## config.mk

```make
export PLATFORM = ihp-sg13g2
export DESIGN_NAME = idli_alu_m_flat
export DESIGN_NICKNAME = d
export VERILOG_FILES = /design/src/rtl/idli_pkg.sv /design/src/rtl/idli_alu_if.sv /design/src/rtl/idli_alu_nadd_m.sv /design/src/rtl/idli_alu_m.sv /design/src/flat_wrapper.sv
export SDC_FILE = /design/constraint.sdc
export NUM_CORES = 1
export LEC_CHECK = 0
export ABC_AREA = 1
export BUFFER_PORTS_ARGS = -buffer_cell sg13g2_buf_4
export CORE_UTILIZATION = 40
export DETAILED_ROUTE_END_ITERATION = 6
export PLACE_DENSITY_LB_ADDON = 0.2
export SYNTH_ARGS = -nofsm -noshare
export SYNTH_HDL_FRONTEND = slang
export SYNTH_HIERARCHICAL = 1
export SYNTH_SLANG_ARGS = --single-unit
export TNS_END_PERCENT = 20
```

## constraint.sdc

```tcl
create_clock -name i_alu_gck -period 3.7 [get_ports i_alu_gck]
set_input_delay 0.555 -clock i_alu_gck [delete_from_list [all_inputs] [get_ports i_alu_gck]]
set_output_delay 0.555 -clock i_alu_gck [all_outputs]
set_load 0.01 [all_outputs]
```

## src/rtl/idli_pkg.sv

```systemverilog
// idli_pkg: shared ALU opcode, register-name types and nibble-serial word constants.
package idli_pkg;
  typedef logic [2:0] greg_t;
  localparam greg_t GREG_PC = 3'd7;
  localparam int ALU_NIBBLES = 4;
  typedef enum logic [2:0] {
    ALU_ADD  = 3'd0,
    ALU_SUB  = 3'd1,
    ALU_AND  = 3'd2,
    ALU_OR   = 3'd3,
    ALU_XOR  = 3'd4,
    ALU_ANDN = 3'd5,
    ALU_EQ   = 3'd6,
    ALU_LTU  = 3'd7
  } alu_op_t;
endpackage

```

## src/rtl/idli_alu_if.sv

```systemverilog
// idli_alu_if: decode/GRF <-> ALU bundle; master = ALU (start/op/dest/read nibbles in, write ports/status out), slave = decode+GRF side.
interface idli_alu_if;
  import idli_pkg::*;
  logic start;
  alu_op_t op;
  greg_t dest;
  logic pc_inc;
  logic [3:0] b_data;
  logic [3:0] c_data;
  logic [3:0] pc_rd;
  greg_t wr_a;
  logic a_vld;
  logic [3:0] a_data;
  logic pc_vld;
  logic [3:0] pc_wr;
  logic busy;
  logic done;
  logic flag;
  modport master (
    input  start, op, dest, pc_inc, b_data, c_data, pc_rd,
    output wr_a, a_vld, a_data, pc_vld, pc_wr, busy, done, flag
  );
  modport slave (
    output start, op, dest, pc_inc, b_data, c_data, pc_rd,
    input  wr_a, a_vld, a_data, pc_vld, pc_wr, busy, done, flag
  );
endinterface

```

## src/rtl/idli_alu_nadd_m.sv

```systemverilog
// idli_alu_nadd_m: combinational nibble adder; ports a,b (4b), cin in; sum (4b), cout out.
module idli_alu_nadd_m (
  input  logic [3:0] a,
  input  logic [3:0] b,
  input  logic       cin,
  output logic [3:0] sum,
  output logic       cout
);
  assign {cout, sum} = {1'b0, a} + {1'b0, b} + {4'b0, cin};
endmodule

```

## src/rtl/idli_alu_m.sv

```systemverilog
// idli_alu_m: nibble-serial ALU; ports i_alu_gck clock, i_alu_rst async reset, alu (idli_alu_if.master) for decode/GRF traffic.
module idli_alu_m
  import idli_pkg::*;
(
  input logic        i_alu_gck,
  input logic        i_alu_rst,
  idli_alu_if.master alu
);
  logic [1:0] ctr_q;
  logic busy_q, carry_q, pc_carry_q, zero_q, flag_q, done_q, pc_inc_q;
  alu_op_t op_q;
  greg_t dest_q;
  logic go, last, b2b, active, first, pc_inc, cin, cout, pc_cout, zero_c;
  alu_op_t op;
  logic [3:0] c_eff, sum;
  assign go = alu.start & ~busy_q;
  assign last = busy_q & (ctr_q == 2'(ALU_NIBBLES - 1));
  // A start during the final nibble latches the next op; its nibble 0 follows with ctr_q=0 and busy held.
  assign b2b = alu.start & last;
  assign active = go | busy_q;
  assign first = go | (busy_q & (ctr_q == 2'd0));
  assign op = go ? alu.op : op_q;
  assign pc_inc = go ? alu.pc_inc : pc_inc_q;
  assign alu.wr_a = go ? alu.dest : dest_q;
  // Nibble 0 seeds carries from the op itself, so nothing chains across ops.
  assign cin = first ? (op != ALU_ADD) : carry_q;
  assign c_eff = (op == ALU_ADD) ? alu.c_data : ~alu.c_data;
  assign zero_c = (alu.b_data == alu.c_data) & (first | zero_q);
  idli_alu_nadd_m u_alu (.a(alu.b_data), .b(c_eff), .cin, .sum, .cout);
  idli_alu_nadd_m u_pc (.a(alu.pc_rd), .b(4'h0), .cin(first | pc_carry_q), .sum(alu.pc_wr), .cout(pc_cout));
  assign alu.a_data = (op == ALU_AND)  ? alu.b_data & alu.c_data :
                      (op == ALU_OR)   ? alu.b_data | alu.c_data :
                      (op == ALU_XOR)  ? alu.b_data ^ alu.c_data :
                      (op == ALU_ANDN) ? alu.b_data & ~alu.c_data : sum;
  // Write strobes drop the instant reset rises, even with start held high.
  assign alu.a_vld = ~i_alu_rst & active & (op < ALU_EQ);
  assign alu.pc_vld = ~i_alu_rst & active & pc_inc;
  assign alu.busy = busy_q;
  assign alu.done = done_q;
  assign alu.flag = flag_q;
  always_ff @(posedge i_alu_gck or posedge i_alu_rst)
    if (i_alu_rst) begin
      ctr_q <= '0;
      busy_q <= 1'b0;
      carry_q <= 1'b0;
      pc_carry_q <= 1'b0;
      zero_q <= 1'b0;
      flag_q <= 1'b0;
      done_q <= 1'b0;
      pc_inc_q <= 1'b0;
      op_q <= ALU_ADD;
      dest_q <= '0;
    end else begin
      if (last) begin
        ctr_q <= '0;
        busy_q <= b2b;
      end else if (go) begin
        ctr_q <= 2'd1;
        busy_q <= 1'b1;
      end else if (busy_q) ctr_q <= ctr_q + 2'd1;
      if (go | b2b) begin
        op_q <= alu.op;
        dest_q <= alu.dest;
        pc_inc_q <= alu.pc_inc;
      end
      carry_q <= cout;
      pc_carry_q <= pc_cout;
      zero_q <= zero_c;
      done_q <= last;
      if (last)
        flag_q <= (op == ALU_ADD || op == ALU_SUB) ? cout :
                  (op == ALU_EQ)  ? zero_c :
                  (op == ALU_LTU) ? ~cout : flag_q;
    end
endmodule

```

## src/flat_wrapper.sv

```systemverilog
// flat-port wrapper written by rule: the top's interface ports become plain ports
module idli_alu_m_flat import idli_pkg::*;
  (i_alu_gck, i_alu_rst, alu_start, alu_op, alu_dest, alu_pc_inc, alu_b_data, alu_c_data, alu_pc_rd, alu_wr_a, alu_a_vld, alu_a_data, alu_pc_vld, alu_pc_wr, alu_busy, alu_done, alu_flag);
  idli_alu_if alu_i ();
  input logic i_alu_gck;
  input logic i_alu_rst;
  input wire logic [$bits(alu_i.start)-1:0] alu_start;
  input wire logic [$bits(alu_i.op)-1:0] alu_op;
  input wire logic [$bits(alu_i.dest)-1:0] alu_dest;
  input wire logic [$bits(alu_i.pc_inc)-1:0] alu_pc_inc;
  input wire logic [$bits(alu_i.b_data)-1:0] alu_b_data;
  input wire logic [$bits(alu_i.c_data)-1:0] alu_c_data;
  input wire logic [$bits(alu_i.pc_rd)-1:0] alu_pc_rd;
  output wire logic [$bits(alu_i.wr_a)-1:0] alu_wr_a;
  output wire logic [$bits(alu_i.a_vld)-1:0] alu_a_vld;
  output wire logic [$bits(alu_i.a_data)-1:0] alu_a_data;
  output wire logic [$bits(alu_i.pc_vld)-1:0] alu_pc_vld;
  output wire logic [$bits(alu_i.pc_wr)-1:0] alu_pc_wr;
  output wire logic [$bits(alu_i.busy)-1:0] alu_busy;
  output wire logic [$bits(alu_i.done)-1:0] alu_done;
  output wire logic [$bits(alu_i.flag)-1:0] alu_flag;
  assign alu_i.start = alu_start;
  assign alu_i.op = alu_op;
  assign alu_i.dest = alu_dest;
  assign alu_i.pc_inc = alu_pc_inc;
  assign alu_i.b_data = alu_b_data;
  assign alu_i.c_data = alu_c_data;
  assign alu_i.pc_rd = alu_pc_rd;
  assign alu_wr_a = alu_i.wr_a;
  assign alu_a_vld = alu_i.a_vld;
  assign alu_a_data = alu_i.a_data;
  assign alu_pc_vld = alu_i.pc_vld;
  assign alu_pc_wr = alu_i.pc_wr;
  assign alu_busy = alu_i.busy;
  assign alu_done = alu_i.done;
  assign alu_flag = alu_i.flag;
  idli_alu_m u_core (.i_alu_gck(i_alu_gck), .i_alu_rst(i_alu_rst), .alu(alu_i));
endmodule
```

# --- Word level (Yosys, flattened, before mapping) ---
# Index checks and enable logic that the tools add are counted.
totals:
  output_inout_bits: 16
  ff_bits: 15
  elab_cells: 70
classes:
  mux: 17
  reduce_logical: 8
  order_cmp: 1
  n_eq_ne: 9
  n_addsub: 4
  bitwise_logic: 21
op_table:
  columns: ["op", "n"]
  rows:
  - ["$mux W4", 5]
  - ["$eq A3 B3 Y1 const B", 4]
  - ["$reduce_bool A3 Y1", 3]
  - ["$and A1 B1 Y1", 8]
  - ["$and A4 B4 Y4", 2]
  - ["$mux W1", 7]
  - ["$eq A3 B2 Y1 const B", 2]
  - ["$mux W2", 3]
  - ["$mux W3", 2]
  - ["$add A4 B1 Y5", 1]
  - ["$add A4 B4 Y5", 1]
  - ["$add A5 B1 Y5", 1]
  - ["$or A1 B1 Y1", 5]
  - ["$eq A4 B4 Y1", 1]
  - ["$not A4 Y4", 1]
  - ["$or A4 B4 Y4", 1]
  - ["$xor A4 B4 Y4", 1]
  - ["$eq A3 B1 Y1 const B", 1]
  - ["$logic_not A3 Y1", 1]
  - ["$lt A3 B3 Y1 const B", 1]
  - ["$not A1 Y1", 3]
  - ["$add A2 B1 Y2 const B", 1]
  - ["$eq A2 B2 Y1 const B", 1]
  - ["$logic_not A2 Y1", 1]
  - ["other kinds (3)", 3]

# --- Longest topological paths before layout ---
# Gate-level depths: netlist of the first run.
depth:
  word_depth: 11
  depth_mapped: 20

# --- By module ---
# Netlist of the first run, hierarchy kept.
modules_own_cells:
  columns: ["mod", "seq_area_each_um2", "n_inst", "area_per_inst_um2", "cells_each"]
  rows:
  - ["idli_alu_m", 734.8, 1, 1872.5, 143]
  - ["idli_alu_nadd_m", 0.0, 2, 239.5, 24]

# --- Worst setup path before layout of the first run ---
# OpenSTA, ideal clock, no wires.
synth_timing:
  path_type: "input-to-output"
  from: "input port alu_start"
  to: "output port alu_a_data[3]"
  setup_slack_ps: 1432
  cell_stages: 15
  t_arrival_ps: 1713
  cell_sequence: "nand2_2 > buf_8 > nand2b_2 > nand2_2 > nand3_1 > buf_4 > xor2_1 > xor2_1 > nand2_1 > nand2_2 > nand2_2 > nand3_1 > nand2_1 > nand2_1 > nand3_1"
synth_between:
  elab_chain_len: 10
synth_rtl:
  columns: ["element", "line", "text"]
  rows:
  - ["from (decl)", "flat_wrapper.sv:7", "input wire logic [$bits(alu_i.start)-1:0] alu_start;"]
  - ["$and A1 B1 Y1", "idli_alu_m.sv:16", "assign go = alu.start & ~busy_q;"]
  - ["$mux W3", "idli_alu_m.sv:22", "assign op = go ? alu.op : op_q;"]
  - ["$logic_not A3 Y1", "idli_alu_m.sv:27", "assign c_eff = (op == ALU_ADD) ? alu.c_data : ~alu.c_data;"]
  - ["$mux W4", "idli_alu_m.sv:27", null]
  - ["via u_core.c_eff[1]", "idli_alu_m.sv:15", "logic [3:0] c_eff, sum;"]
  - ["$add A4 B4 Y5", "idli_alu_nadd_m.sv:9", "assign {cout, sum} = {1'b0, a} + {1'b0, b} + {4'b0, cin};"]
  - ["$add A5 B1 Y5", "idli_alu_nadd_m.sv:9", null]
  - ["via u_core.sum[3]", "idli_alu_m.sv:15", null]
  - ["$mux W4", "idli_alu_m.sv:34", "(op == ALU_ANDN) ? alu.b_data & ~alu.c_data : sum;"]
  - ["$mux W4", "idli_alu_m.sv:33", "(op == ALU_XOR) ? alu.b_data ^ alu.c_data :"]
  - ["$mux W4", "idli_alu_m.sv:32", "(op == ALU_OR) ? alu.b_data | alu.c_data :"]
  - ["$mux W4", "idli_alu_m.sv:31", "assign alu.a_data = (op == ALU_AND) ? alu.b_data & alu.c_data :"]
  - ["to (decl)", "flat_wrapper.sv:16", "output wire logic [$bits(alu_i.a_data)-1:0] alu_a_data;"]
# The timed path passes the listed nets, and every way through them passes these cells.

# --- Worst setup path after layout of the first run ---
# Ends and elaborated chain as after synthesis.

==> out/qor.yml, run 1 <==
wl_per_cell_um: 17.4
design_area_mm2: 0.00300
post-route-util: 0.547
crit_type: "in2out"
ys_top_cells_by_count: "53 x nand2_1, 17 x o21ai_1, 16 x inv_1, 16 x xor2_1"
synth_top_area_share: 0.313
finalWirelength_mm: 4.20
yosys_register_bits: 15
worstPathArrival_ps: 2110
setup-tns-final_ps: 0
dpl_cell_area_mm2: 0.00292
powerDensity_mw_per_mm2: 328
worst-slew-pin-transition_ps: 270
synth-main-ff-cell: "dfrbpq_1"
routabilityCongestion: 0.512
clock_path_buffers: 2
nNetsFinal: 265
period_minus_slack_ps: 2660
grt_pass1_vias: 1265
syn2layout_area_growth_pct: 27.5
cts_made_buffers: 5
grt_overflow: 0
io_buffers: 37
die-area_mm2: 0.0125
drc: 0
ys_types: 23
finalHoldViolations: 0
n_antenna_cell: 0
taps: 0
peakVddDrop_mv: 2.20
postSynthCellCount: 191
fmax_ghz: 0.376
rsz0062_at_grt: "false"
hp-class: "reg2reg"
insertion_delay_ps: 180
period_share: 0.719
p_leak_nw: 174
root_buffer: "buf_4"
drt_iter0_drc: 24
ios: 38
core_area_mm2: 0.00548
skew_ps: 3.22
final_max_slew_viol_count: 0
cp_max_fo: 7
synth_area_leaders: "dfrbpq_1 31%, nand2_1 16%, xor2_1 9.9%"
fp.dieW_um: 112
cts_hold_buf: 0
h-tree-depth: 2
vias: 1207
relSlewSlack: 0.892
drive_gt1_frac: 0.264
yosysSeqAreaShare: 0.313
netlist_area_mm2: 0.00235
clkTransAtPathRegs_ps: 40
ant_nets: 0
power.total_mw: 0.982
end_kind: "output port"
first_pass_iters: 4
clock-sinks: 15
die_h_um: 112
synth_area_per_cell_um2: 12.3
grt_pass1_wl_mm: 6.96
start_util: 0.429
fp-row-count: 19
cp.required_ps: 3140
routed_via_density: 4.99
antenna_found_initial: 0
yosysTopAreaCell: "dfrbpq_1"
synth_most_common_cell: "nand2_1"
cts_setup_buffers: 0
setup_violations: 0
status: "finished, final reports clean"
maxCapViolations: 0
timing.hold.ws_ps: 287
drv_fanout: 0
grt_max_degree: 9
grtUsageTotal: 0.0490
hpwlAfterDp_mm: 3.56
yosysWarnings: 6
cts_tree: "done"
cts_resized: 0
cp-start-kind: "input port"
-- sequential cells by signal (all words and copies together), names as in the netlist --
signal	count
u_core/alu.done	1
u_core/dest_q	3
u_core/carry_q	1
u_core/alu.flag	1
u_core/alu.busy	1
u_core/zero_q	1
u_core/ctr_q	2
u_core/op_q	3
u_core/pc_inc_q	1
u_core/pc_carry_q	1
-- worst paths after layout --
check / from / end / slack, ps / cells after the start
max: alu_start / alu_a_data[3] / 1040 / 18
max in group asynchronous: i_alu_rst / u_core/ctr_q[1] / 2570 / 4
min in group asynchronous: i_alu_rst / u_core/pc_carry_q / 850 / 3
min reg2reg: u_core/op_q[0] / u_core/op_q[0] / 290 / 2
max reg2reg: u_core/alu.busy / u_core/alu.flag / 1760 / 19
min: u_core/op_q[0] / u_core/op_q[0] / 290 / 2
-- power breakdown --
group	switching (mW)	internal, mW
sequential	0.0246	0.315
combinational	0.285	0.273
clock	0.0351	0.0502
total	0.345	0.638
-- through the flow --
stage / setup WS [ps] / instances
after detailed placement: 1040 / 236
after global placement: 1120 / 236
after CTS: 1030 / 242
after floorplan: 1430 / 198
final: 1040 / 242
after global routing: 816 / 242
-- cells in the final DEF, fill, tap and decap left out --
cell type	n
nand2_1	53
buf_4	42
inv_1	17
o21ai_1	17
xor2_1	16
nand3_1	15
dfrbpq_1	15
nor2_1	13
nand2_2	13
tielo	8
a21oi_1	5
mux2_1	4
inv_4	4
buf_1	4
nor2b_1	3
nand2b_1	3
xnor2_1	3
inv_2	2
nor2_2	2
nand2b_2	1
and3_1	1
or2_1	1
-- worst max-delay path, cell delays in order --
cell	delay, ps
buf_4	90
inv_1	40
nor2_1	80
nand2_1	80
nand2_2	100
nand3_1	270
xnor2_1	190
nor2_2	60
o21ai_1	130
nand2_1	90
nand2_2	50
nand2_2	50
nand2_2	40
nand2_1	50
nand2_1	30
nand2_1	50
nand3_1	50
buf_4	100
-- area by class of cell --
| class | count | area, µm² |
|---|---|---|
| inverter | 22 | 145 |
| clock buffer | 5 | 72.6 |
| tie | 8 | 58.1 |
| timing repair buffer | 41 | 566 |
| multi-input combinational | 150 | 1420 |
| fill | 321 | 2480 |
| clock inverter | 1 | 5.44 |
| sequential | 15 | 735 |
-- cells by family after synthesis --
group,count (synthesis),share of synthesized area
AND/OR/NAND/NOR,105,0.370
flip-flops,15,0.313
XOR/XNOR,19,0.117
AO/OA/AOI/OAI,22,0.0849
other,1,0.00309
multiplexers,4,0.0309
buffers and inverters,25,0.0818
-- metal layers --
metal   vias up  track usage  wire (µm)
Metal4        0            0          7
Metal2      500        0.123       2430
Metal1      701            -          -
Metal3        6       0.0783       1770
Metal5        -            0          0
Note: power is estimated with default switching activity, not from simulation.
==> run 2: changes to the inputs <==
- ABC_AREA: 1 -> 0
- clock period: 3.7 -> 2.6 ns (I/O delays scaled with it)
==> run 2 against run 1 <==
Wire length increased by 12%. Via count about the same. Largest cell class unchanged. Critical path depth decreased by 6. Worst setup slack got worse by 890 ps. Non-clock buffer count increased by 1. Cell area increased by 0.42%. Highest routed layer unchanged. Cell count decreased by 13%. Combinational power increased by 46%. Synthesized cell count decreased by 18%. Worst hold slack improved by 19 ps. Die area increased by 0.91%. Critical endpoint unchanged.
==> out/qor.yml, run 2 <==
status: "finished, final reports clean"  # unchanged
period_share: 0.943
routabilityCongestion: 0.498  # was 0.512
cp-start-kind: "input port"  # unchanged
grtUsageTotal: 0.0550  # was 0.0490
ys_top_cells_by_count: "20 x xnor2_1, 15 x dfrbpq_1, 14 x nor2_1"  # was 53 x nand2_1, 17 x o21ai_1, 16 x inv_1, 16 x xor2_1
clock-sinks: 15  # unchanged
routed_via_density: 5.73  # was 4.99
path_delay_family: "simple AND/OR/NAND/NOR gates"  # unchanged
grt_max_degree: 9  # unchanged
root_buffer: "buf_4"  # unchanged
fp.dieW_um: 112  # about the same
hp-class: "reg2reg"  # unchanged
end_kind: "output port"  # unchanged
yosysSeqAreaShare: 0.308  # was 0.313
postSynthCellCount: 157  # was 191
netlist_area_mm2: 0.00238  # was 0.00235 mm²
wl_per_cell_um: 22.4  # was 17.4 µm
worst-path-buf-inv: 2  # was 3
grt_pass1_vias: 1266  # was 1,265
setup-tns-final_ps: 0  # unchanged
final_max_slew_viol_count: 0  # unchanged
final_common_cell: "buf_4"  # was nand2_1
synth_area_leaders: "dfrbpq_1 31%, xnor2_1 12%, mux2_1 6.1%"  # was dfrbpq_1 31%, nand2_1 16%, xor2_1 9.9%
fp-row-count: 20  # was 19
cp_max_fo: 8  # was 7
drc: 0  # unchanged
setup_violations: 0  # unchanged
powerDensity_mw_per_mm2: 475  # was 328 mW/mm²
io_buffers: 37  # unchanged
drt_iter0_drc: 34  # was 24
cts_setup_buffers: 0  # unchanged
cts_hold_buf: 0  # unchanged
insertion_delay_ps: 190  # was 180 ps
die_h_um: 112  # about the same
start_util: 0.410  # was 0.429
antenna_found_initial: 0  # unchanged
vias: 1208  # was 1,207
core_area_mm2: 0.00581  # was 0.00548 mm²
path_cells: "buf_4 > nor2b_2 > mux2_2 > nor3_2 > xnor2_1 > nor2_2 > nor3_2 > o21ai_1 > xnor2_1 > nor2_1 > a221oi_1 > buf_4"  # was buf_4 > inv_1 > nor2_1 > nand2_1 > nand2_2 > nand3_1 > xnor2_1 > nor2_2 > o21ai_1 > nand2_1 > nand2_2 > nand2_2 > nand2_2 > nand2_1 > nand2_1 > nand2_1 > nand3_1 > buf_4
yosys_register_bits: 15  # unchanged
synth_top_area_share: 0.308  # was 0.313
slowest_delay_ps: 260  # was 270 ps
synth_most_common_cell: "xnor2_1"  # was nand2_1
syn2layout_area_growth_pct: 26.4  # was 27.5%
synth-main-ff-cell: "dfrbpq_1"  # unchanged
fmax_ghz: 0.408
top_regs: "u_core/dest_q: 3 flops, u_core/op_q: 3 flops, u_core/ctr_q: 2 flops"  # unchanged
n_antenna_cell: 0  # unchanged
ys_types: 27  # was 23
clkTransAtPathRegs_ps: 40  # about the same
peakVddDrop_mv: 1.73  # was 2.20 mV
clock_path_buffers: 2  # unchanged
first_pass_iters: 4  # unchanged
cts_made_buffers: 5  # unchanged
wl_metal4_um: 111  # was 7 µm
yosysWarnings: 6  # unchanged
synth_area_per_cell_um2: 15.2  # was 12.3 µm²
nNetsFinal: 234  # was 265
maxCapViolations: 0  # unchanged
ios: 38  # unchanged
rsz0062_at_grt: "false"  # unchanged
p_leak_nw: 193  # was 174 nW
wl_metal2_mm: 2.80  # was 2.43 mm
period_minus_slack_ps: 2450
power.total_mw: 1.43  # was 0.982 mW
skew_ps: 2.91  # was 3.22 ps
finalHoldViolations: 0  # unchanged
taps: 0  # unchanged
h-tree-depth: 2  # unchanged
yosysTopAreaCell: "dfrbpq_1"  # unchanged
final_cell_mix: "42 x buf_4, 20 x xnor2_1, 15 x dfrbpq_1"  # was 53 x nand2_1, 42 x buf_4, 17 x inv_1, 17 x o21ai_1, 16 x xor2_1
hpwlAfterDp_mm: 3.80  # was 3.56 mm
cpMaxStageDelayCell: "mux2_2"  # was nand3_1
cts_tree: "done"  # unchanged
grt_overflow: 0  # unchanged
ant_nets: 0  # unchanged
crit_type: "in2out"  # unchanged
finalWirelength_mm: 4.72  # was 4.20 mm
drv_fanout: 0  # unchanged
cts_resized: 0  # unchanged
timing.hold.ws_ps: 306  # was 287 ps
cp.required_ps: 2210  # was 3140 ps
grt_pass1_wl_mm: 7.70  # was 6.96 mm
relSlewSlack: 0.833  # was 0.892
wl_metal3_mm: 1.81  # was 1.77 mm
drive_gt1_frac: 0.275  # was 0.264
worst-slew-pin-transition_ps: 420  # was 270 ps
die-area_mm2: 0.0126  # was 0.0125 mm²
worstPathArrival_ps: 2060  # was 2110 ps
## run 2: cell count changes after synthesis, moves of 10 or more
cell	previous run	this run
nand2_1	53	3
nand2_2	13	0
nand3_1	15	0
nor3_1	0	10
xnor2_1	3	20
xor2_1	16	5
## run 2: worst paths after layout
| check | from | end | slack (ps) | cells past startpoint |
|---|---|---|---|---|
| min | u_core/ctr_q[1] | u_core/ctr_q[1] | 310 | 2 |
| min in group asynchronous | i_alu_rst | u_core/pc_inc_q | 520 | 2 |
| max reg2reg | u_core/alu.busy | u_core/alu.flag | 630 | 12 |
| max | alu_start | alu_a_data[3] | 150 | 12 |
| min reg2reg | u_core/ctr_q[1] | u_core/ctr_q[1] | 310 | 2 |
| max in group asynchronous | i_alu_rst | u_core/carry_q | 1630 | 4 |
## run 2: cell families (layout without fill, tap and decap cells)
group | count (synthesis) | in the layout | share of synthesized area
compound gates | 35 | 35 | 0.159
mux | 14 | 14 | 0.111
buf+inv | 17 | 60 | 0.0701
xor+xnor | 25 | 25 | 0.152
other cells | 1 | 12 | 0.00305
simple gates | 50 | 50 | 0.196
flops | 15 | 15 | 0.308
## run 2: worst min-delay path, cell delays in order, from the launching register on
cell and delay [ps]:
dfrbpq_1 200, a21oi_1 50, nor2_1 30
## run 2: power by group
part / internal [mW] / total (mW) / switching (mW)
sequential: 0.448 / 0.487 / 0.0389
clock: 0.0715 / 0.130 / 0.0579
combinational: 0.428 / 0.815 / 0.387
## run 2: metal layers
| metal | global-route usage | share of wire |
|---|---|---|
| Metal5 | 0 | 0 |
| Metal4 | 0.00154 | 0.024 |
| Metal3 | 0.0769 | 0.38 |
| Metal2 | 0.151 | 0.59 |
## run 2: area by class of cell
class,instances,area (µm²)
inverters,12,65.3
multi-input cells,124,1470
flip-flops and latches,15,735
clock buffers,5,72.6
fillers,339,2790
repair buffers,42,573
tie cells,12,87.1
clock inverters,1,5.44
## run 2: stage by stage
step / instances / utilization / instance area [µm²] / setup WS (ps)
4_1_cts: 211 / 0.519 / 3010 / 135
6_report: 211 / 0.519 / 3010 / 148
5_1_grt: 211 / 0.519 / 3010 / 2.13
3_5_place_dp: 205 / 0.505 / 2930 / 135
2_1_floorplan: 168 / - / 2460 / 410
3_3_place_gp: 205 / 0.505 / 2930 / 231
==> run 3: changes to the inputs <==
- PLACE_DENSITY_LB_ADDON: 0.2 -> unset
==> run 3 against run 2 <==
Utilization stayed put. Critical path depth unchanged. Die area is the same. Cell area unchanged. Wire length fell by 1.7%. Sequential cell count unchanged. Combinational power about the same. Total power fell by 0.51%. Cell count stayed put.
==> out/qor.yml, run 3 (synthesis results as in run 2) <==
grt_pass1_vias: 1234  # was 1,266
worst_slack_ps: 167  # was 148 ps
worst-path-buf-inv: 2  # unchanged
syn2layout_area_growth_pct: 26.4  # unchanged
insertion_delay_ps: 180  # was 190 ps
root_buffer: "buf_4"  # unchanged
die-area_mm2: 0.0126  # unchanged
fin_cells: 211  # unchanged
drv_fanout: 0  # unchanged
setup_violations: 0  # unchanged
cts_made_buffers: 5  # unchanged
cp.depth: 12  # unchanged
clkTransAtPathRegs_ps: 30  # was 40 ps
end_kind: "output port"  # unchanged
nNetsFinal: 234  # unchanged
powerDensity_mw_per_mm2: 473  # was 475 mW/mm²
skew_ps: 5.84  # was 2.91 ps
finalWirelength_mm: 4.64  # was 4.72 mm
start_util: 0.410  # unchanged
power.total_mw: 1.42  # was 1.43 mW
die_h_um: 112  # unchanged
path_cells: "buf_4 > nor2b_2 > mux2_2 > nor3_2 > xnor2_1 > nor2_2 > nor3_2 > o21ai_1 > xnor2_1 > nor2_1 > a221oi_1 > buf_4"  # unchanged
h-tree-depth: 2  # unchanged
worstPathArrival_ps: 2040  # was 2060 ps
r2r_start: "u_core/alu.busy"  # unchanged
maxCapViolations: 0  # unchanged
grt_pass1_wl_mm: 7.77  # was 7.70 mm
cpMaxStageDelayCell: "mux2_2"  # unchanged
taps: 0  # unchanged
dpl_cell_area_mm2: 0.00293  # unchanged
final_common_cell: "buf_4"  # unchanged
path_delay_family: "simple AND/OR/NAND/NOR gates"  # unchanged
cts_resized: 0  # unchanged
ios: 38  # unchanged
final_max_slew_viol_count: 0  # unchanged
grtUsageTotal: 0.0551  # was 0.0550
routabilityCongestion: 0.509  # was 0.498
finalHoldViolations: 0  # unchanged
n_antenna_cell: 0  # unchanged
dpl.cell_count: 205  # unchanged
timing.hold.ws_ps: 301  # was 306 ps
relSlewSlack: 0.836  # was 0.833
worst-slew-pin-transition_ps: 411  # was 420 ps
grt_max_degree: 9  # unchanged
crit_type: "in2out"  # unchanged
rsz0062_at_grt: "false"  # unchanged
final_cell_mix: "42 x buf_4, 20 x xnor2_1, 15 x dfrbpq_1"  # unchanged
min_from: "u_core/alu.flag"  # was u_core/ctr_q[1]
design_area_mm2: 0.00301  # unchanged
cp_max_fo: 7  # was 8
worstSetupStartpoint: "alu_start"  # unchanged
period_minus_slack_ps: 2430  # was 2450 ps
io_buffers: 37  # unchanged
vias: 1195  # was 1,208
cts_hold_buf: 0  # unchanged
period_share: 0.936  # was 0.943
cp-endpoint: "alu_a_data[3]"  # unchanged
status: "finished, final reports clean"  # unchanged
cp-start-kind: "input port"  # unchanged
cts_tree: "done"  # unchanged
grt_overflow: 0  # unchanged
hp-class: "reg2reg"  # unchanged
reg2reg_depth: 12  # unchanged
peakVddDrop_mv: 4.33  # was 1.73 mV
dpl_worst_slack_ps: 177  # was 135 ps
cts_setup_buffers: 0  # unchanged
drt_iter0_drc: 51  # was 34
ant_nets: 0  # unchanged
fmax_ghz: 0.411  # was 0.408 GHz
routed_via_density: 5.66  # was 5.73
post-route-util: 0.519  # unchanged
slowest_delay_ps: 250  # was 260 ps
drc: 0  # unchanged
clock-sinks: 15  # unchanged
fp.dieW_um: 112  # unchanged
n_fill_cell: 344  # was 339
wl_per_cell_um: 22.0  # was 22.4 µm
reg2reg_to: "u_core/alu.flag"  # unchanged
core_area_mm2: 0.00581  # unchanged
clock_path_buffers: 2  # unchanged
setup-tns-final_ps: 0  # unchanged
cp.required_ps: 2210  # about the same
drive_gt1_frac: 0.275  # unchanged
antenna_found_initial: 0  # unchanged
hpwlAfterDp_mm: 3.88  # was 3.80 mm
reg2reg_slack_ps: 640  # was 630 ps
first_pass_iters: 4  # unchanged
p_leak_nw: 193  # unchanged
fp-row-count: 20  # unchanged
top_regs: "u_core/dest_q: 3 flops, u_core/op_q: 3 flops, u_core/ctr_q: 2 flops"  # unchanged
==> run 3: routing by layer <==
layer   GRT usage  vias up  wire length (µm)
Metal3     0.0763       14              1770
Metal1          -      651                 -
Metal5          0        -                 0
Metal2      0.154      530              2820
Metal4          0        0                50
==> run 3: tightest hold or removal path: cells and delay by family (launching register included) <==
kind               cells  cell delay [ps]
DFF                    1              190
AOI/OAI and AO/OA      1               50
and+or+nand+nor        1               30
==> run 3: power breakdown <==
group,switching (mW),internal (mW)
logic,0.385,0.430
registers,0.0370,0.448
clock network,0.0526,0.0714
==> run 3: final cells by class <==
class	count	area (µm²)	area share
timing repair buffer	42	573	0.190
clock inverter	1	5.44	0.00181
sequential	15	735	0.244
inverter	12	65.3	0.0217
clock buffer	5	72.6	0.0241
tie	12	87.1	0.0289
multi-input combinational	124	1470	0.489
==> run 3: worst min path at each step <==
stage	endpoint	slack, ps	depth (start not counted)
floorplan	u_core/ctr_q[1]	280	2
finish	u_core/alu.flag	300	2
global route	u_core/dest_q[1]	330	1
detailed placement	u_core/alu.flag	300	2
global placement	u_core/alu.flag	290	2
CTS	u_core/alu.flag	310	2
